**src/rtl/axis_pattern_gen_if.sv**
```systemverilog
`default_nettype none
// ============================================================================
//  Module   : axis_pattern_gen_if
//  Purpose  : AXI4-Stream video bus (data, valid, ready, start-of-frame, end-of-line)
//  Revision : 1.0
// ============================================================================
interface axis_pattern_gen_if #(
    parameter int W = 24
) ();
    logic [W-1:0] tdata;
    logic         tvalid;
    logic         tready;
    logic         tuser;
    logic         tlast;

    modport master (output tdata, output tvalid, output tuser, output tlast, input tready);
    modport slave  (input tdata, input tvalid, input tuser, input tlast, output tready);
endinterface
`default_nettype wire

```
**src/rtl/axis_pattern_gen.sv**
```systemverilog
`default_nettype none
// ============================================================================
//  Module   : axis_pattern_gen
//  Purpose  : AXI4-Stream video test-pattern source with backpressure and gaps
//  Revision : 1.0
// ============================================================================
module axis_pattern_gen #(
    parameter int DSIZE     = 24,
    parameter int PPC       = 1,
    parameter int H_ACTIVE  = 1920,
    parameter int V_ACTIVE  = 1080,
    parameter int LINE_GAP  = 0,
    parameter int FRAME_GAP = 16,
    parameter int CHK_LOG2  = 4
) (
    input  wire logic             clock,
    input  wire logic             rst,
    input  wire logic             enable,
    input  wire logic [1:0]       mode,
    input  wire logic [DSIZE-1:0] solid_color,
    axis_pattern_gen_if.master    m_axis,
    output logic                  busy,
    output logic [15:0]           frame_cnt
);

    localparam int c_cw     = DSIZE / 3;
    localparam int c_bw     = DSIZE * PPC;
    localparam int c_xw     = $clog2(H_ACTIVE + 1);
    localparam int c_yw     = $clog2(V_ACTIVE + 1);
    localparam int c_fgap_n = (FRAME_GAP < 1) ? 1 : FRAME_GAP;
    localparam int c_gmax   = (LINE_GAP > c_fgap_n) ? LINE_GAP : c_fgap_n;
    localparam int c_gw     = $clog2(c_gmax + 1);

    localparam logic [c_xw-1:0] c_x_last = c_xw'(H_ACTIVE - PPC);
    localparam logic [c_yw-1:0] c_y_last = c_yw'(V_ACTIVE - 1);
    localparam logic [c_gw-1:0] c_lgap_ld = c_gw'((LINE_GAP > 0) ? LINE_GAP - 1 : 0);
    localparam logic [c_gw-1:0] c_fgap_ld = c_gw'(c_fgap_n - 1);

    localparam logic [1:0] c_idle   = 2'd0;
    localparam logic [1:0] c_active = 2'd1;
    localparam logic [1:0] c_lgap   = 2'd2;
    localparam logic [1:0] c_fgap   = 2'd3;

    logic [1:0]       r_state_q,     w_state_d;
    logic [c_xw-1:0]  r_x_q,         w_x_d;
    logic [c_yw-1:0]  r_y_q,         w_y_d;
    logic [c_gw-1:0]  r_gap_q,       w_gap_d;
    logic [1:0]       r_mode_q,      w_mode_d;
    logic [DSIZE-1:0] r_solid_q,     w_solid_d;
    logic [c_bw-1:0]  r_tdata_q,     w_tdata_d;
    logic             r_tvalid_q,    w_tvalid_d;
    logic             r_tuser_q,     w_tuser_d;
    logic             r_tlast_q,     w_tlast_d;
    logic [15:0]      r_frame_cnt_q, w_frame_cnt_d;
    logic             w_fire;
    logic             w_load;
    logic             w_first;

    // Bars: bar index is the count of constant boundaries b*H/8 that px*8 has reached.
    function automatic logic [DSIZE-1:0] pixel_at(input int px, input int py,
                                                  input logic [1:0] m,
                                                  input logic [DSIZE-1:0] s);
        logic [2:0] bar;
        logic       on;
        pixel_at = '0;
        bar      = '0;
        on       = 1'b0;
        case (m)
            2'd0: pixel_at = DSIZE'(px);
            2'd1: begin
                for (int b = 1; b < 8; b++) begin
                    if (px * 8 >= b * H_ACTIVE) bar = 3'(b);
                end
                pixel_at = {{c_cw{~bar[1]}}, {c_cw{~bar[2]}}, {c_cw{~bar[0]}}};
            end
            2'd2: begin
                on       = (((px >> CHK_LOG2) ^ (py >> CHK_LOG2)) & 1) != 0;
                pixel_at = {DSIZE{on}};
            end
            default: pixel_at = s;
        endcase
    endfunction

    function automatic logic [c_bw-1:0] beat_at(input int bx, input int by,
                                                input logic [1:0] m,
                                                input logic [DSIZE-1:0] s);
        beat_at = '0;
        for (int k = 0; k < PPC; k++) begin
            beat_at[k*DSIZE +: DSIZE] = pixel_at(bx + k, by, m, s);
        end
    endfunction

    assign w_fire = r_tvalid_q & m_axis.tready;

    always_comb begin
        w_state_d     = r_state_q;
        w_x_d         = r_x_q;
        w_y_d         = r_y_q;
        w_gap_d       = r_gap_q;
        w_mode_d      = r_mode_q;
        w_solid_d     = r_solid_q;
        w_tdata_d     = r_tdata_q;
        w_tvalid_d    = r_tvalid_q;
        w_tuser_d     = r_tuser_q;
        w_tlast_d     = r_tlast_q;
        w_frame_cnt_d = r_frame_cnt_q;
        w_load        = 1'b0;
        w_first       = 1'b0;

        case (r_state_q)
            c_idle: begin
                if (enable) begin
                    w_mode_d  = mode;
                    w_solid_d = solid_color;
                    w_state_d = c_active;
                    w_load    = 1'b1;
                    w_first   = 1'b1;
                end
            end
            c_active: begin
                if (w_fire) begin
                    if (r_x_q == c_x_last) begin
                        w_x_d = '0;
                        if (r_y_q == c_y_last) begin
                            w_y_d         = '0;
                            w_frame_cnt_d = r_frame_cnt_q + 16'd1;
                            w_state_d     = c_fgap;
                            w_tvalid_d    = 1'b0;
                            w_gap_d       = c_fgap_ld;
                        end else begin
                            w_y_d = r_y_q + c_yw'(1);
                            if (LINE_GAP == 0) begin
                                w_load = 1'b1;
                            end else begin
                                w_state_d  = c_lgap;
                                w_tvalid_d = 1'b0;
                                w_gap_d    = c_lgap_ld;
                            end
                        end
                    end else begin
                        w_x_d  = r_x_q + c_xw'(PPC);
                        w_load = 1'b1;
                    end
                end
            end
            c_lgap: begin
                if (r_gap_q == '0) begin
                    w_state_d = c_active;
                    w_load    = 1'b1;
                end else begin
                    w_gap_d = r_gap_q - c_gw'(1);
                end
            end
            c_fgap: begin
                if (r_gap_q == '0) begin
                    if (enable) begin
                        w_mode_d  = mode;
                        w_solid_d = solid_color;
                        w_state_d = c_active;
                        w_load    = 1'b1;
                        w_first   = 1'b1;
                    end else begin
                        w_state_d = c_idle;
                    end
                end else begin
                    w_gap_d = r_gap_q - c_gw'(1);
                end
            end
            default: w_state_d = c_idle;
        endcase

        // Outputs are precomputed for the beat that will be presented next cycle.
        if (w_load) begin
            w_tvalid_d = 1'b1;
            w_tuser_d  = w_first;
            w_tlast_d  = (w_x_d == c_x_last);
            w_tdata_d  = beat_at(int'(w_x_d), int'(w_y_d), w_mode_d, w_solid_d);
        end else if (!w_tvalid_d) begin
            w_tuser_d = 1'b0;
            w_tlast_d = 1'b0;
        end
    end

    always_ff @(posedge clock) begin
        if (rst) begin
            r_state_q     <= c_idle;
            r_x_q         <= '0;
            r_y_q         <= '0;
            r_gap_q       <= '0;
            r_mode_q      <= '0;
            r_solid_q     <= '0;
            r_tdata_q     <= '0;
            r_tvalid_q    <= 1'b0;
            r_tuser_q     <= 1'b0;
            r_tlast_q     <= 1'b0;
            r_frame_cnt_q <= '0;
        end else begin
            r_state_q     <= w_state_d;
            r_x_q         <= w_x_d;
            r_y_q         <= w_y_d;
            r_gap_q       <= w_gap_d;
            r_mode_q      <= w_mode_d;
            r_solid_q     <= w_solid_d;
            r_tdata_q     <= w_tdata_d;
            r_tvalid_q    <= w_tvalid_d;
            r_tuser_q     <= w_tuser_d;
            r_tlast_q     <= w_tlast_d;
            r_frame_cnt_q <= w_frame_cnt_d;
        end
    end

    assign m_axis.tdata  = r_tdata_q;
    assign m_axis.tvalid = r_tvalid_q;
    assign m_axis.tuser  = r_tuser_q;
    assign m_axis.tlast  = r_tlast_q;
    assign busy          = (r_state_q != c_idle);
    assign frame_cnt     = r_frame_cnt_q;

endmodule
`default_nettype wire

```
**src/flat_wrapper.sv**
```systemverilog
// flat-port wrapper written by rule: the top's interface ports become plain ports
module axis_pattern_gen_flat 
#(
    parameter int DSIZE     = 24,
    parameter int PPC       = 1,
    parameter int H_ACTIVE  = 1920,
    parameter int V_ACTIVE  = 1080,
    parameter int LINE_GAP  = 0,
    parameter int FRAME_GAP = 16,
    parameter int CHK_LOG2  = 4
)
  (clock, rst, enable, mode, solid_color, busy, frame_cnt, m_axis_tdata, m_axis_tvalid, m_axis_tuser, m_axis_tlast, m_axis_tready);
  axis_pattern_gen_if #(.W(24)) m_axis_i ();
  input  wire logic clock;
  input  wire logic rst;
  input  wire logic enable;
  input  wire logic [1:0] mode;
  input  wire logic [DSIZE-1:0] solid_color;
  output logic busy;
  output logic [15:0] frame_cnt;
  output wire logic [$bits(m_axis_i.tdata)-1:0] m_axis_tdata;
  output wire logic [$bits(m_axis_i.tvalid)-1:0] m_axis_tvalid;
  output wire logic [$bits(m_axis_i.tuser)-1:0] m_axis_tuser;
  output wire logic [$bits(m_axis_i.tlast)-1:0] m_axis_tlast;
  input wire logic [$bits(m_axis_i.tready)-1:0] m_axis_tready;
  assign m_axis_tdata = m_axis_i.tdata;
  assign m_axis_tvalid = m_axis_i.tvalid;
  assign m_axis_tuser = m_axis_i.tuser;
  assign m_axis_tlast = m_axis_i.tlast;
  assign m_axis_i.tready = m_axis_tready;
  axis_pattern_gen #(.DSIZE(DSIZE), .PPC(PPC), .H_ACTIVE(H_ACTIVE), .V_ACTIVE(V_ACTIVE), .LINE_GAP(LINE_GAP), .FRAME_GAP(FRAME_GAP), .CHK_LOG2(CHK_LOG2)) u_core (.clock(clock), .rst(rst), .enable(enable), .mode(mode), .solid_color(solid_color), .m_axis(m_axis_i), .busy(busy), .frame_cnt(frame_cnt));
endmodule
```
**config.mk**
```make
export PLATFORM = ihp-sg13g2
export DESIGN_NAME = axis_pattern_gen_flat
export DESIGN_NICKNAME = d
export VERILOG_FILES = /design/src/rtl/axis_pattern_gen_if.sv /design/src/rtl/axis_pattern_gen.sv /design/src/flat_wrapper.sv
export SDC_FILE = /design/constraint.sdc
export NUM_CORES = 1
export LEC_CHECK = 0
export BUFFER_PORTS_ARGS = -buffer_cell sg13g2_buf_4
export CAP_MARGIN = 20
export CORE_ASPECT_RATIO = 0.5
export CORE_UTILIZATION = 45
export CTS_CLUSTER_SIZE = 4
export DETAILED_ROUTE_END_ITERATION = 10
export GPL_ROUTABILITY_DRIVEN = 0
export PLACE_DENSITY = 0.66
export SYNTH_ARGS = -nofsm -noshare
export SYNTH_HDL_FRONTEND = slang
export SYNTH_SLANG_ARGS = --single-unit
```
**constraint.sdc**
```tcl
create_clock -name clock -period 1.75 [get_ports clock]
set_input_delay 0.35 -clock clock [delete_from_list [all_inputs] [get_ports clock]]
set_output_delay 0.35 -clock clock [all_outputs]
set_load 0.005 [all_outputs]
```
# After elaboration in Yosys (flattened, before gate mapping)
# Cells that the tools add are included.
dict set report totals {
  word_cells 106
  output_inout_bits 44
  register_bits 98
  in_bits 30
}
dict set report classes {
  bitwise 5
  n_addsub 4
  muxes 52
  reduce_logical 10
  n_lt_le_gt_ge 7
  eq_ne 16
}
# operator count
set ops {}
lappend ops {{2-to-1 mux 11 bit} 7}
lappend ops {{case mux 24 bit (3 select lines)} 1}
lappend ops {{2-to-1 mux 24 bit} 2}
lappend ops {{case mux 24 bit (2 select lines)} 1}
lappend ops {{>= comparator 14 bit (second input constant)} 3}
lappend ops {{== test 11 bit (second input constant)} 3}
lappend ops {{>= comparator 14 x 13 -> 1 bit (second input constant)} 2}
lappend ops {{adder 11 x 1 -> 11 bit (second input constant)} 2}
lappend ops {{2-to-1 mux 2 bit} 10}
lappend ops {{2-to-1 mux 5 bit} 4}
lappend ops {{2-to-1 mux 3 bit} 6}
lappend ops {{adder 16 x 1 -> 16 bit (second input constant)} 1}
lappend ops {{2-to-1 mux 1 bit} 16}
lappend ops {{>= comparator 14 x 11 -> 1 bit (second input constant)} 1}
lappend ops {{>= comparator 14 x 12 -> 1 bit (second input constant)} 1}
lappend ops {{inequality test 2 x 1 -> 1 bit (second input constant)} 6}
lappend ops {{case mux 5 bit (2 select lines)} 1}
lappend ops {{case mux 2 bit (4 select lines)} 1}
lappend ops {{== test 2 bit (second input constant)} 3}
lappend ops {{AND reduction 6 bit} 1}
lappend ops {{logical NOT 5 bit} 1}
lappend ops {{AND reduction 5 bit} 1}
lappend ops {{subtractor 5 x 1 -> 5 bit (second input constant)} 1}
lappend ops {{== test 2 x 1 -> 1 bit (second input constant)} 2}
lappend ops {{other kinds (12)} 17}

# Depth between registers and ports, before layout
# Gate-level depths: netlist of the first run.
dict set report depth {
  depth_word 16
  depth_mapped 12
  ltp_nobuf 8
}

# Worst setup path after synthesis of the first run
# OpenSTA, ideal clock, no wires.
dict set report synth_timing {
  path_type {input -> register}
  startpoint {input m_axis_tready}
  endpoint {register u_core.r_tdata_q[0], in the netlist u_core.m_axis.tdata[0]}
  setup_slack_ps 111
  required_time_ps 1610
  n_path_buf 2
  arrival_ps 1500
  setup_time_ps 140
  cell_stages 10
  path_cell_list {nand2_1 > nor4_2 > buf_2 > nand2_1 > or3_1 > and4_1 > or3_1 > a21o_1 > buf_4 > a221oi_1}
}
dict set report synth_between {
  elab_chain_cells 15
  elab_cells_between_ends 26
  classes_between {order compare: 7; mux: 16; bitwise: 3}
}
# element line_no
set synth_rtl {}
lappend synth_rtl {{start, declared} flat_wrapper.sv:25} ;# input wire logic [$bits(m_axis_i.tready)-1:0] m_axis_tready;
lappend synth_rtl {{bitwise AND 1 bit (*)} axis_pattern_gen.sv:93} ;# assign w_fire = r_tvalid_q & m_axis.tready;
lappend synth_rtl {{2-to-1 mux 11 bit} axis_pattern_gen.sv:121} ;# if (w_fire) begin
lappend synth_rtl {{2-to-1 mux 11 bit} axis_pattern_gen.sv:110} ;# case (r_state_q)
lappend synth_rtl {{>= comparator 14 x 11 -> 1 bit} axis_pattern_gen.sv:72} ;# if (px * 8 >= b * H_ACTIVE) bar = 3'(b);
lappend synth_rtl {{2-to-1 mux 1 bit} axis_pattern_gen.sv:72}
lappend synth_rtl {{2-to-1 mux 2 bit (2 in series)} axis_pattern_gen.sv:72}
lappend synth_rtl {{2-to-1 mux 3 bit (4 in series)} axis_pattern_gen.sv:72}
lappend synth_rtl {{2-to-1 mux 3 bit} axis_pattern_gen.sv:68} ;# case (m)
lappend synth_rtl {{2-to-1 mux 3 bit} axis_pattern_gen.sv:173} ;# if (w_load) begin
lappend synth_rtl {{inverter 1 bit} axis_pattern_gen.sv:74} ;# pixel_at = {{c_cw{~bar[1]}}, {c_cw{~bar[2]}}, {c_cw{~bar[0]}}};
lappend synth_rtl {{case mux 24 bit (3 select lines)} axis_pattern_gen.sv:68}
lappend synth_rtl {{end signal, assigned} axis_pattern_gen.sv:204} ;# r_tdata_q <= w_tdata_d;
lappend synth_rtl {{end, declared} axis_pattern_gen.sv:50} ;# logic [c_bw-1:0] r_tdata_q, w_tdata_d;
# Every way passes the cells marked *; elsewhere a longest branch is shown, timed or not. The select of a mux whose other input is x is not followed.
# A chain may end at the register's enable or synchronous reset.

# Worst setup path in the final report of the first run
dict set report layout_timing {
  startpoint {register u_core.r_state_q[1]}
  endpoint {register u_core.r_tdata_q[4], in the netlist u_core.m_axis.tdata[4]}
}
dict set report layout_between {
  elab_chain_cells 14
  elab_cells_between_ends 31
  classes_between {order compare: 7; eq/ne: 5; mux: 15; bitwise: 2; reduce/logical: 2}
}
# element line_no
set layout_rtl {}
lappend layout_rtl {{start, declared} axis_pattern_gen.sv:44} ;# logic [1:0] r_state_q, w_state_d;
lappend layout_rtl {{start signal, assigned} axis_pattern_gen.sv:186} ;# r_state_q <= c_idle;
lappend layout_rtl {{start signal, assigned} axis_pattern_gen.sv:198} ;# r_state_q <= w_state_d;
lappend layout_rtl {{== test 2 x 1 -> 1 bit} axis_pattern_gen.sv:110}
lappend layout_rtl {{2-to-1 mux 11 bit} axis_pattern_gen.sv:110}
lappend layout_rtl {{>= comparator 14 x 11 -> 1 bit} axis_pattern_gen.sv:72}
lappend layout_rtl {{2-to-1 mux 1 bit} axis_pattern_gen.sv:72}
lappend layout_rtl {{2-to-1 mux 2 bit (2 in series)} axis_pattern_gen.sv:72}
lappend layout_rtl {{2-to-1 mux 3 bit (4 in series)} axis_pattern_gen.sv:72}
lappend layout_rtl {{2-to-1 mux 3 bit} axis_pattern_gen.sv:68}
lappend layout_rtl {{2-to-1 mux 3 bit} axis_pattern_gen.sv:173}
lappend layout_rtl {{inverter 1 bit} axis_pattern_gen.sv:74}
lappend layout_rtl {{case mux 24 bit (3 select lines)} axis_pattern_gen.sv:68}
# Several ways; a longest one is shown, not always the timed one. The select of a mux whose other input is x is not followed.

==> insert_results.sql, run 1 <==
INSERT INTO impl_metrics (metric_group, metric, value, unit) VALUES
('floorplanning', 'placementRows', '26', ''),
('layout', 'antenna_fix_cells', '0', ''),
('power', 'power_density', '442', 'nW/um^2'),
('timing', 'drv_fanout', '1', ''),
('layout', 'nFillCells', '1013', ''),
('floorplanning', 'fp.dieArea', '33100', 'sq um'),
('layout', 'post_route_cells_drive_above_1_share', '16.9', '%'),
('clock_tree', 'master_cell_of_the_clock_root_buffer', 'sg13g2_buf_8', ''),
('grt', 'grt_first_pass_wirelength', '29300', 'um'),
('setup_path', 'path_common_cell', 'sg13g2_and4_1', ''),
('timing', 'maxSlewHeadroom', '91.2', '%'),
('timing', 'final.period_utilization', '98.1', '%'),
('clock_tree', 'cts_buffers', '17', ''),
('clock_tree', 'cts_tree', 'done', ''),
('min_path', 'hp-start', 'rst', ''),
('clock_tree', 'path_clk_slew', '0.03', 'ns'),
('power', 'largest_vdd_supply_drop', '0.00950', 'V'),
('yosys', 'synthesis.area_per_instance', '17.0', 'sq um'),
('floorplanning', 'num_io_pins', '74', ''),
('yosys', 'post_synth_top_area_share', '50.5', '%'),
('setup_path', 'timing.critical_path.buf_inv', '1', ''),
('setup_path', 'critical_path_required', '1.91', 'ns'),
('setup_path', 'rr_endpoint', 'u_core.m_axis.tdata[4]', ''),
('timing', 'rsz0062_at_grt', 'true', ''),
('layout', 'postLayoutCoreUtil', '63.8', '%'),
('routing', 'routed_wire_length_per_instance', '21.9', 'um'),
('timing', 'setup_viol', '0', ''),
('routing', 'first_pass_iters', '4', ''),
('timing', 'report.final.slew_viol_count', '0', ''),
('setup_path', 'cp_data_arrival_time', '1.88', 'ns'),
('yosys', 'synthesis.instances', '560', ''),
('yosys', 'ys_seq_elements', '98', ''),
('yosys', 'ys_seq_area_share', '50.5', '%'),
('routing', 'first_iter_violations', '206', ''),
('status', 'failed_checks', 'max-fanout violations', ''),
('routing', 'detailroute.via_count', '4497', ''),
('floorplanning', 'die_x', '241', 'um'),
('grt', 'grt_usage', '7.47', '%'),
('clock_tree', 'clock_path_buffers', '2', ''),
('setup_path', 'worst_reg_to_reg_path_cell_count', '9', ''),
('yosys', 'synth_area', '9500', 'sq um'),
('clock_tree', 'cts_max_level', '4', ''),
('yosys', 'postSynth.topFlopCell', 'sg13g2_dfrbpq_1', ''),
('timing', 'max_slew.worst_pin.slew', '0.221', 'ns'),
('layout', 'nNetsFinal', '860', ''),
('routing', 'drcViolationCount', '0', ''),
('clock_tree', 'tritoncts_num_sinks', '98', ''),
('yosys', 'ys_top_cells_by_area', 'sg13g2_dfrbpq_1 51%, sg13g2_mux2_1 6.1%, sg13g2_a221oi_1 5.0%', ''),
('yosys', 'synth.largest_area_cell', 'sg13g2_dfrbpq_1', ''),
('timing', 'worst_clock_skew', '0.0138', 'ns'),
('floorplanning', 'core_region_area', '20100', 'sq um'),
('placement', 'dpl_worst_slack', '-0.173', 'ns'),
('grt', 'grt_pass1_vias', '4751', ''),
('setup_path', 'timing.critical_path.max_delay_family', 'simple AND/OR/NAND/NOR gates', ''),
('setup_path', 'critical-path-max-stage-delay', '0.25', 'ns'),
('grt', 'globalRoute.totalOverflow', '0', ''),
('floorplanning', 'taps', '0', ''),
('status', 'status', 'complete, but fails checks', ''),
('placement', 'dpl.hpwl', '14400', 'um'),
('yosys', 'ys_top_cells_by_count', '98 x sg13g2_dfrbpq_1, 50 x sg13g2_nand2_1, 50 x sg13g2_nor2_1, 40 x sg13g2_inv_1, 37 x sg13g2_nor2b_1', ''),
('setup_path', 'setup_slack_reg_to_reg', '0.03', 'ns'),
('setup_path', 'cp-start-kind', 'flop', ''),
('timing', 'final_hold_viol_count', '0', ''),
('routing', 'antenna_left', '0', ''),
('power', 'leakagePower', '541', 'nW'),
('setup_path', 'crit_chain', 'nand2b_2 > buf_1 > nor4_1 > and4_1 > nor2_2 > and4_1 > or3_1 > a21o_2 > a221oi_1', ''),
('setup_path', 'critical_path_peak_fanout', '8', ''),
('floorplanning', 'floorplan.initialDensity', '47.2', '%'),
('min_path', 'min_to', 'u_core.r_solid_q[2]', ''),
('power', 'total_power_consumption_of_the_routed_design', '5.68', 'mW'),
('min_path', 'hold_path_class', 'in2reg', '');
-- cell families after synthesis --
family / share of synthesized area (%)
and+or+nand+nor: 22.9
DFF: 50.5
AOI/OAI and AO/OA: 9.72
buffers and inverters: 5.90
muxes: 6.11
xor gates and xnor gates: 4.73
other: 0.0764
-- sequential cells by signal, summed over array words and instances, names as in the netlist --
name and flops:
u_core.m_axis.tdata 24, u_core.r_mode_q 2, u_core.m_axis.tuser 1, u_core.r_solid_q 24
u_core.r_y_q 11, u_core.frame_cnt 16, u_core.r_gap_q 5, u_core.r_x_q 11
u_core.r_state_q 2, u_core.m_axis.tvalid 1, u_core.m_axis.tlast 1
-- metal layers --
| metal | track usage [%] | wire length (um) |
|---|---|---|
| Metal2 | 18.1 | 9940 |
| Metal3 | 12.4 | 8230 |
| Metal4 | 0 | 302 |
| Metal5 | 0 | 0 |
-- stage by stage --
step / area (sq um) / hold slack (ns) / std cells / setup TNS [ns]
2_1_floorplan: 10200 / 0.285 / 657 / 0
3_3_place_gp: 11700 / 0.296 / 788 / -1.39
3_5_place_dp: 11700 / 0.300 / 788 / -2.98
4_1_cts: 12600 / 0.220 / 819 / -0.260
5_1_grt: 12900 / 0.200 / 842 / -0.517
6_report: 12900 / 0.213 / 842 / 0
-- area by class of cell --
class | count | area (sq um) | share of cell area [%]
clock buffers | 17 | 749 | 5.83
repair buffers | 192 | 2100 | 16.4
multi-input cells | 383 | 4190 | 32.6
tie cells | 98 | 711 | 5.53
flip-flops and latches | 98 | 4810 | 37.4
clock inverters | 14 | 76.2 | 0.593
inverters | 40 | 218 | 1.69
-- power by group --
part           switching, mW  internal (mW)  total, mW
sequential            0.0307           3.14       3.17
clock                  0.709           1.39       2.10
combinational          0.184          0.226      0.410
-- layout by cell type (no fill, tap or decap), types with 3 or more instances in the layout --
| cell | netlist | routed |
|---|---|---|
| sg13g2_a221oi_1 | 33 | 33 |
| sg13g2_inv_1 | 40 | 54 |
| sg13g2_a22oi_1 | 6 | 6 |
| sg13g2_buf_2 | 12 | 14 |
| sg13g2_nor4_1 | 6 | 3 |
| sg13g2_nor2b_2 | 2 | 3 |
| sg13g2_nand2b_1 | 7 | 7 |
| sg13g2_and4_1 | 5 | 4 |
| sg13g2_xor2_1 | 15 | 15 |
| sg13g2_nand3_1 | 15 | 15 |
| sg13g2_nor3_1 | 14 | 13 |
| sg13g2_tiehi | 1 | 98 |
| sg13g2_dfrbpq_1 | 98 | 93 |
| sg13g2_dfrbpq_2 | 0 | 5 |
| sg13g2_xnor2_1 | 16 | 16 |
| sg13g2_buf_1 | 21 | 95 |
| sg13g2_a21oi_1 | 15 | 15 |
| sg13g2_nor4_2 | 4 | 7 |
| sg13g2_or2_1 | 4 | 4 |
| sg13g2_nor2_2 | 4 | 4 |
| sg13g2_buf_4 | 4 | 74 |
| sg13g2_buf_8 | 1 | 10 |
| sg13g2_nor2_1 | 50 | 50 |
| sg13g2_nand4_1 | 16 | 16 |
| sg13g2_and2_1 | 16 | 16 |
| sg13g2_o21ai_1 | 21 | 21 |
| sg13g2_nand2_1 | 50 | 49 |
| sg13g2_nor2b_1 | 37 | 36 |
| sg13g2_mux2_1 | 32 | 31 |
| sg13g2_and3_1 | 5 | 4 |
| sg13g2_buf_16 | 0 | 16 |
-- timing repair --
action / 4_1_cts / 5_1_grt
setup buffers: 0 / 23
hold buffers: 0 / 0
pin swaps: 0 / 14
endpoints found under the setup margin: 13 / 31
resized for setup: 2 / 17
-- worst max-delay path by stage --
stage | cells past startpoint | slack [ns] | start | endpoint
floorplan | 10 | 0.11 | m_axis_tready | u_core.m_axis.tdata[0]
global placement | 10 | -0.1 | m_axis_tready | u_core.m_axis.tdata[1]
detailed placement | 10 | -0.17 | m_axis_tready | u_core.m_axis.tdata[4]
CTS | 9 | -0.05 | u_core.r_gap_q[1] | u_core.m_axis.tdata[10]
global route | 10 | -0.05 | u_core.r_x_q[3] | u_core.m_axis.tdata[5]
finish | 9 | 0.03 | u_core.r_state_q[1] | u_core.m_axis.tdata[4]
No activity file was read; power rests on OpenSTA's default activity.
==> inputs of run 2 (changes only) <==
- CELL_PAD_IN_SITES_DETAIL_PLACEMENT: unset -> 2
- CELL_PAD_IN_SITES_GLOBAL_PLACEMENT: unset -> 2
- CORE_UTILIZATION: 45 -> 39
- PLACE_DENSITY: 0.66 -> unset
- PLACE_DENSITY_LB_ADDON: unset -> 0.1
==> insert_results.sql, run 2 (same netlist as run 1, synthesis figures left out) <==
INSERT INTO impl_metrics (metric_group, metric, value, unit) VALUES
('routing', 'metal2Wirelength', '14100', 'um'),
('power', 'internal_power', '4.76', 'mW'),
('layout', 'mostFrequentLayoutCells', '109 x sg13g2_buf_1, 98 x sg13g2_tiehi, 89 x sg13g2_dfrbpq_1, 77 x sg13g2_buf_4, 54 x sg13g2_inv_1', ''),
('timing', 'maxSlewHeadroom', '89.8', '%'),
('layout', 'post_route_cell_area', '13000', 'sq um'),
('min_path', 'cell_depth_of_the_worst_hold_path', '2', ''),
('floorplanning', 'fp.dieArea', '37200', 'sq um'),
('timing', 'finalSetupTns', '-1.18', 'ns'),
('status', 'failed_checks', 'max-fanout violations, negative setup slack', ''),
('clock_tree', 'clock_path_buffers', '2', ''),
('setup_path', 'setup_slack_reg_to_reg', '-0.18', 'ns'),
('power', 'pwr-share-seq', '55.3', '%'),
('power', 'largest_vdd_supply_drop', '0.0302', 'V'),
('layout', 'post_route_cells_drive_above_1_share', '17.5', '%'),
('timing', 'drv_fanout', '1', ''),
('grt', 'grt_start_max_net_pins', '17', ''),
('routing', 'antenna_left', '0', ''),
('setup_path', 'crit_type', 'reg2reg', ''),
('grt', 'globalRoute.totalOverflow', '0', ''),
('setup_path', 'cp_data_arrival_time', '2.07', 'ns'),
('placement', 'dpl.hpwl', '17300', 'um'),
('power', 'net_switching_power_of_the_design', '0.979', 'mW'),
('routing', 'post_drt_via_cell_ratio', '5.62', ''),
('routing', 'drcViolationCount', '0', ''),
('power', 'power.share.clock', '37.2', '%'),
('setup_path', 'crit_end_category', 'flop', ''),
('floorplanning', 'die_x', '256', 'um'),
('timing', 'final_hold_viol_count', '0', ''),
('grt', 'grt_usage', '8.20', '%'),
('clock_tree', 'cts-hold-fix-buffers', '0', ''),
('placement', 'dpl_cell_area', '11800', 'sq um'),
('timing', 'rsz0062_at_grt', 'true', ''),
('floorplanning', 'taps', '0', ''),
('clock_tree', 'master_cell_of_the_clock_root_buffer', 'sg13g2_buf_8', ''),
('floorplanning', 'core_region_area', '23300', 'sq um'),
('power', 'netSwitchingFraction', '17.1', '%'),
('timing', 'setup_viol', '18', ''),
('routing', 'first_iter_violations', '260', ''),
('layout', 'final_common_cell', 'sg13g2_buf_1', ''),
('power', 'leakagePower', '707', 'nW'),
('floorplanning', 'num_io_pins', '74', ''),
('grt', 'grt_pass1_vias', '5220', ''),
('clock_tree', 'path_clk_slew', '0.03', 'ns'),
('timing', 'post-route-worst-setup-slack', '-0.180', 'ns'),
('run', 'drv_cap', '0', ''),
('timing', 'worst_clock_skew', '0.0108', 'ns'),
('setup_path', 'worst_reg_to_reg_path_cell_count', '11', ''),
('routing', 'wl_metal4', '384', 'um'),
('power', 'power_density', '441', 'nW/um^2'),
('status', 'status', 'complete, but fails checks', ''),
('timing', 'period_needed', '1.93', 'ns'),
('placement', 'numPlacedInstances', '794', ''),
('min_path', 'hold_path_class', 'in2reg', ''),
('timing', 'max_freq', '0.518', 'GHz'),
('setup_path', 'critical_path_required', '1.89', 'ns'),
('placement', 'placement.io_buffers', '73', ''),
('clock_tree', 'cts_tree', 'done', ''),
('routing', 'first_pass_iters', '4', ''),
('clock_tree', 'cts_max_level', '4', ''),
('layout', 'antenna_fix_cells', '0', ''),
('setup_path', 'critical_path_peak_fanout', '8', ''),
('layout', 'nNetsFinal', '876', ''),
('timing', 'report.final.slew_viol_count', '0', ''),
('clock_tree', 'clk-insertion-delay-late', '0.30', 'ns'),
('timing', 'max_slew.worst_pin.slew', '0.256', 'ns'),
('grt', 'antenna_violations_before_repair', '0', ''),
('routing', 'route.metal3.wl', '9600', 'um'),
('setup_path', 'cp-start-kind', 'flop', ''),
('clock_tree', 'tritoncts_num_sinks', '98', ''),
('placement', 'dpl_worst_slack', '-0.227', 'ns'),
('routing', 'routed_wire_length_per_instance', '28.0', 'um'),
('timing', 'final.period_utilization', '110', '%'),
('power', 'comb_power_share', '7.5', '%'),
('floorplanning', 'placementRows', '28', ''),
('clock_tree', 'cts_buffers', '17', ''),
('routing', 'detailroute.via_count', '4824', ''),
('grt', 'grt_first_pass_wirelength', '35600', 'um'),
('routing', 'totalWireLength', '24000', 'um'),
('floorplanning', 'floorplan.initialDensity', '40.8', '%'),
('layout', 'syn_to_final_growth', '37.0', '%'),
('floorplanning', 'die-height', '145', 'um'),
('layout', 'post_layout_nonfiller_instances', '858', '');
run 2: power by group through the flow:
stage	logic (mW)	clock network, mW	registers [mW]
finish	0.432	2.13	3.17
global route	0.476	2.26	3.18
CTS	0.407	2.17	3.17
detailed placement	0.397	0	3.20
global placement	0.386	0	3.20
floorplan	0.215	0	3.19
run 2: through the flow:
step                      utilization (%)  hold slack (ns)  power (mW)
after floorplan                         -            0.285        3.40
after global placement               50.5            0.302        3.58
after detailed placement             50.5            0.303        3.60
after CTS                            54.6            0.208        5.75
after global routing                 55.8            0.199        5.91
final                                55.8            0.220        5.74
run 2: layer usage:
| metal | up-vias | part of all wire (%) | global-route usage (%) |
|---|---|---|---|
| Metal5 | - | 0 | 0 |
| Metal1 | 2488 | - | - |
| Metal4 | 0 | 1.6 | 0 |
| Metal3 | 63 | 40 | 12.5 |
| Metal2 | 2273 | 58 | 21.2 |
run 2: worst paths after layout:
kind,start,endpoint
worst max-delay path,u_core.r_x_q[2],u_core.m_axis.tdata[6]
worst min-delay path,rst,u_core.m_axis.tdata[7]
worst max register to register,u_core.r_x_q[2],u_core.m_axis.tdata[6]
worst min register to register,u_core.m_axis.tdata[9],u_core.m_axis.tdata[9]
run 2: layout make-up:
| cell class | count | area (sq um) |
|---|---|---|
| clock buffers | 17 | 749 |
| clock inverters | 14 | 76.2 |
| fillers | 1447 | 10300 |
| inverters | 40 | 218 |
| multi-input cells | 383 | 4190 |
| flip-flops and latches | 98 | 4820 |
| tie cells | 98 | 711 |
| repair buffers | 208 | 2250 |
run 2: critical path: stages (launching register included):
cell	delay [ns]
sg13g2_dfrbpq_2	0.19
sg13g2_buf_2	0.08
sg13g2_and3_2	0.16
sg13g2_nand4_1	0.13
sg13g2_buf_2	0.15
sg13g2_buf_1	0.09
sg13g2_nor4_1	0.17
sg13g2_a21o_1	0.18
sg13g2_a221oi_1	0.07
sg13g2_or3_1	0.15
sg13g2_a21o_2	0.20
sg13g2_a221oi_1	0.19
run 2: timing repair:
item / CTS / global route
pin swaps: 12 / 34
setup buffers: 12 / 21
resized for setup: 7 / 26
endpoints found under the setup margin: 19 / 32
==> inputs of run 3 (changes only) <==
- clock period: 1.75 -> 1.9 ns (I/O delays scaled with it)
==> insert_results.sql, run 3 (same netlist as run 1, synthesis figures left out) <==
INSERT INTO impl_metrics (metric_group, metric, value, unit) VALUES
('status', 'status', 'complete, but fails checks', ''),
('status', 'failed_checks', 'max-fanout violations', ''),
('routing', 'routed_wire_length_per_instance', '28.2', 'um'),
('timing', 'post-route-worst-setup-slack', '0.0962', 'ns'),
('setup_path', 'critical_path_peak_fanout', '8', ''),
('grt', 'antenna_violations_before_repair', '0', ''),
('power', 'comb_power_share', '7.2', '%'),
('routing', 'wl_metal4', '252', 'um'),
('timing', 'report.final.slew_viol_count', '0', ''),
('power', 'leakagePower', '728', 'nW'),
('run', 'drv_cap', '0', ''),
('setup_path', 'critical_path_required', '2.04', 'ns'),
('grt', 'grt_start_max_net_pins', '17', ''),
('grt', 'grtUsagemetal3', '12.3', '%'),
('floorplanning', 'core_region_area', '23300', 'sq um'),
('timing', 'final.period_utilization', '94.9', '%'),
('setup_path', 'cp-start-kind', 'flop', ''),
('routing', 'post_drt_via_cell_ratio', '5.57', ''),
('grt', 'gr-usage-metal4', '0.0234', '%'),
('placement', 'dpl_cell_area', '11500', 'sq um'),
('grt', 'grt_usage', '8.21', '%'),
('layout', 'final_common_cell', 'sg13g2_tiehi', ''),
('min_path', 'min_to', 'u_core.r_solid_q[16]', ''),
('floorplanning', 'placementRows', '28', ''),
('placement', 'placement.io_buffers', '73', ''),
('routing', 'route.metal3.wl', '9500', 'um'),
('clock_tree', 'cts_tree', 'done', ''),
('min_path', 'hp-start', 'rst', ''),
('clock_tree', 'clk-insertion-delay-late', '0.30', 'ns'),
('setup_path', 'crit_type', 'reg2reg', ''),
('clock_tree', 'cts_buffers', '17', ''),
('layout', 'mostFrequentLayoutCells', '98 x sg13g2_tiehi, 92 x sg13g2_dfrbpq_1, 83 x sg13g2_buf_1, 76 x sg13g2_buf_4, 54 x sg13g2_inv_1', ''),
('power', 'largest_vdd_supply_drop', '0.00513', 'V'),
('floorplanning', 'die_x', '256', 'um'),
('power', 'power_density', '416', 'nW/um^2'),
('setup_path', 'crit_end_category', 'flop', ''),
('routing', 'totalWireLength', '23200', 'um'),
('routing', 'antenna_left', '0', ''),
('clock_tree', 'clock_path_buffers', '2', ''),
('setup_path', 'worstReg2RegStart', 'u_core.r_y_q[0]', ''),
('timing', 'setup_viol', '0', ''),
('grt', 'grt_util_metal2', '21.5', '%'),
('min_path', 'cell_depth_of_the_worst_hold_path', '2', ''),
('timing', 'rsz0062_at_grt', 'true', ''),
('timing', 'maxSlewHeadroom', '90.1', '%'),
('power', 'internal_power', '4.37', 'mW'),
('grt', 'globalRoute.totalOverflow', '0', ''),
('clock_tree', 'cts-hold-fix-buffers', '0', ''),
('power', 'netSwitchingFraction', '16.9', '%'),
('layout', 'syn_to_final_growth', '33.2', '%'),
('placement', 'dpl.hpwl', '17100', 'um'),
('power', 'pwr-share-seq', '55.6', '%'),
('grt', 'globalRoute.busiestLayer', 'Metal2', ''),
('power', 'total_power_consumption_of_the_routed_design', '5.26', 'mW'),
('floorplanning', 'num_io_pins', '74', ''),
('clock_tree', 'master_cell_of_the_clock_root_buffer', 'sg13g2_buf_8', ''),
('grt', 'grt_first_pass_wirelength', '35600', 'um'),
('routing', 'detailroute.via_count', '4576', ''),
('routing', 'metal2Wirelength', '13400', 'um'),
('timing', 'final_hold_viol_count', '0', ''),
('timing', 'period_needed', '1.80', 'ns'),
('grt', 'grt_pass1_vias', '5049', ''),
('floorplanning', 'die-height', '145', 'um'),
('layout', 'post_route_cell_area', '12700', 'sq um'),
('setup_path', 'cp_data_arrival_time', '1.95', 'ns'),
('floorplanning', 'floorplan.initialDensity', '40.8', '%'),
('layout', 'antenna_fix_cells', '0', ''),
('routing', 'first_pass_iters', '4', ''),
('clock_tree', 'path_clk_slew', '0.03', 'ns'),
('setup_path', 'setup_slack_reg_to_reg', '0.1', 'ns'),
('routing', 'drcViolationCount', '0', ''),
('timing', 'max_slew.worst_pin.slew', '0.248', 'ns'),
('timing', 'max_freq', '0.554', 'GHz'),
('setup_path', 'rr_endpoint', 'u_core.m_axis.tdata[10]', ''),
('setup_path', 'worst_reg_to_reg_path_cell_count', '9', ''),
('floorplanning', 'taps', '0', ''),
('layout', 'post_route_cells_drive_above_1_share', '16.5', '%'),
('timing', 'worst_clock_skew', '0.00583', 'ns'),
('clock_tree', 'cts_max_level', '4', ''),
('layout', 'nNetsFinal', '840', ''),
('layout', 'postLayoutCoreUtil', '54.3', '%'),
('routing', 'first_iter_violations', '264', ''),
('power', 'power.share.clock', '37.2', '%'),
('timing', 'drv_fanout', '1', ''),
('power', 'net_switching_power_of_the_design', '0.888', 'mW'),
('floorplanning', 'fp.dieArea', '37200', 'sq um'),
('clock_tree', 'tritoncts_num_sinks', '98', ''),
('placement', 'dpl_worst_slack', '-0.114', 'ns'),
('min_path', 'hold_path_class', 'in2reg', '');
[run 3: critical path, stage by stage (launching register included)]
cell and delay [ns]:
sg13g2_dfrbpq_1 0.23, sg13g2_and3_1 0.20, sg13g2_and4_2 0.26, sg13g2_nand4_1 0.17
sg13g2_a21o_1 0.21, sg13g2_o21ai_1 0.12, sg13g2_buf_8 0.14, sg13g2_nor2b_1 0.06
sg13g2_buf_8 0.10, sg13g2_a221oi_1 0.16
[run 3: stage by stage]
step / setup TNS, ns / hold WS (ns) / cells
4_1_cts: -0.00929 / 0.223 / 798
3_5_place_dp: -1.43 / 0.303 / 762
2_1_floorplan: 0 / 0.285 / 657
3_3_place_gp: -0.239 / 0.296 / 762
6_report: 0 / 0.236 / 822
5_1_grt: -0.301 / 0.212 / 822
[run 3: final cells by class]
cell class | count | area [sq um]
fill | 1429 | 10700
clock inverter | 14 | 76.2
multi-input combinational | 383 | 4190
timing repair buffer | 172 | 1900
clock buffer | 17 | 749
tie | 98 | 711
sequential | 98 | 4810
inverter | 40 | 218
[run 3: routing by layer]
metal	share of wire (%)	vias to the layer above
Metal1	-	2412
Metal2	58	2123
Metal5	0	-
Metal4	1.1	0
Metal3	41	41
[run 3: timing repair]
item                                    CTS  global route
endpoints found under the setup margin   22            29
setup buffers                             5            24
gates resized for setup                   2            21
hold endpoints to repair                  0             0
pin swaps                                 3            22
[run 3: power groups by stage]
stage / Clock (mW) / Sequential (mW) / Combinational [mW]
2_1_floorplan: 0 / 2.93 / 0.198
3_3_place_gp: 0 / 2.95 / 0.349
3_5_place_dp: 0 / 2.95 / 0.357
4_1_cts: 2.01 / 2.92 / 0.367
5_1_grt: 2.10 / 2.93 / 0.420
6_report: 1.96 / 2.92 / 0.378
[run 3: worst max path at each step]
stage,start,endpoint,slack (ns)
after global routing,u_core.r_x_q[9],u_core.m_axis.tdata[21],-0.06
after CTS,u_core.r_x_q[2],u_core.m_axis.tdata[3],-0.009
after detailed placement,m_axis_tready,u_core.m_axis.tdata[3],-0.11
after global placement,m_axis_tready,u_core.m_axis.tdata[3],-0.03
final,u_core.r_y_q[0],u_core.m_axis.tdata[10],0.1
after floorplan,m_axis_tready,u_core.m_axis.tdata[0],0.23
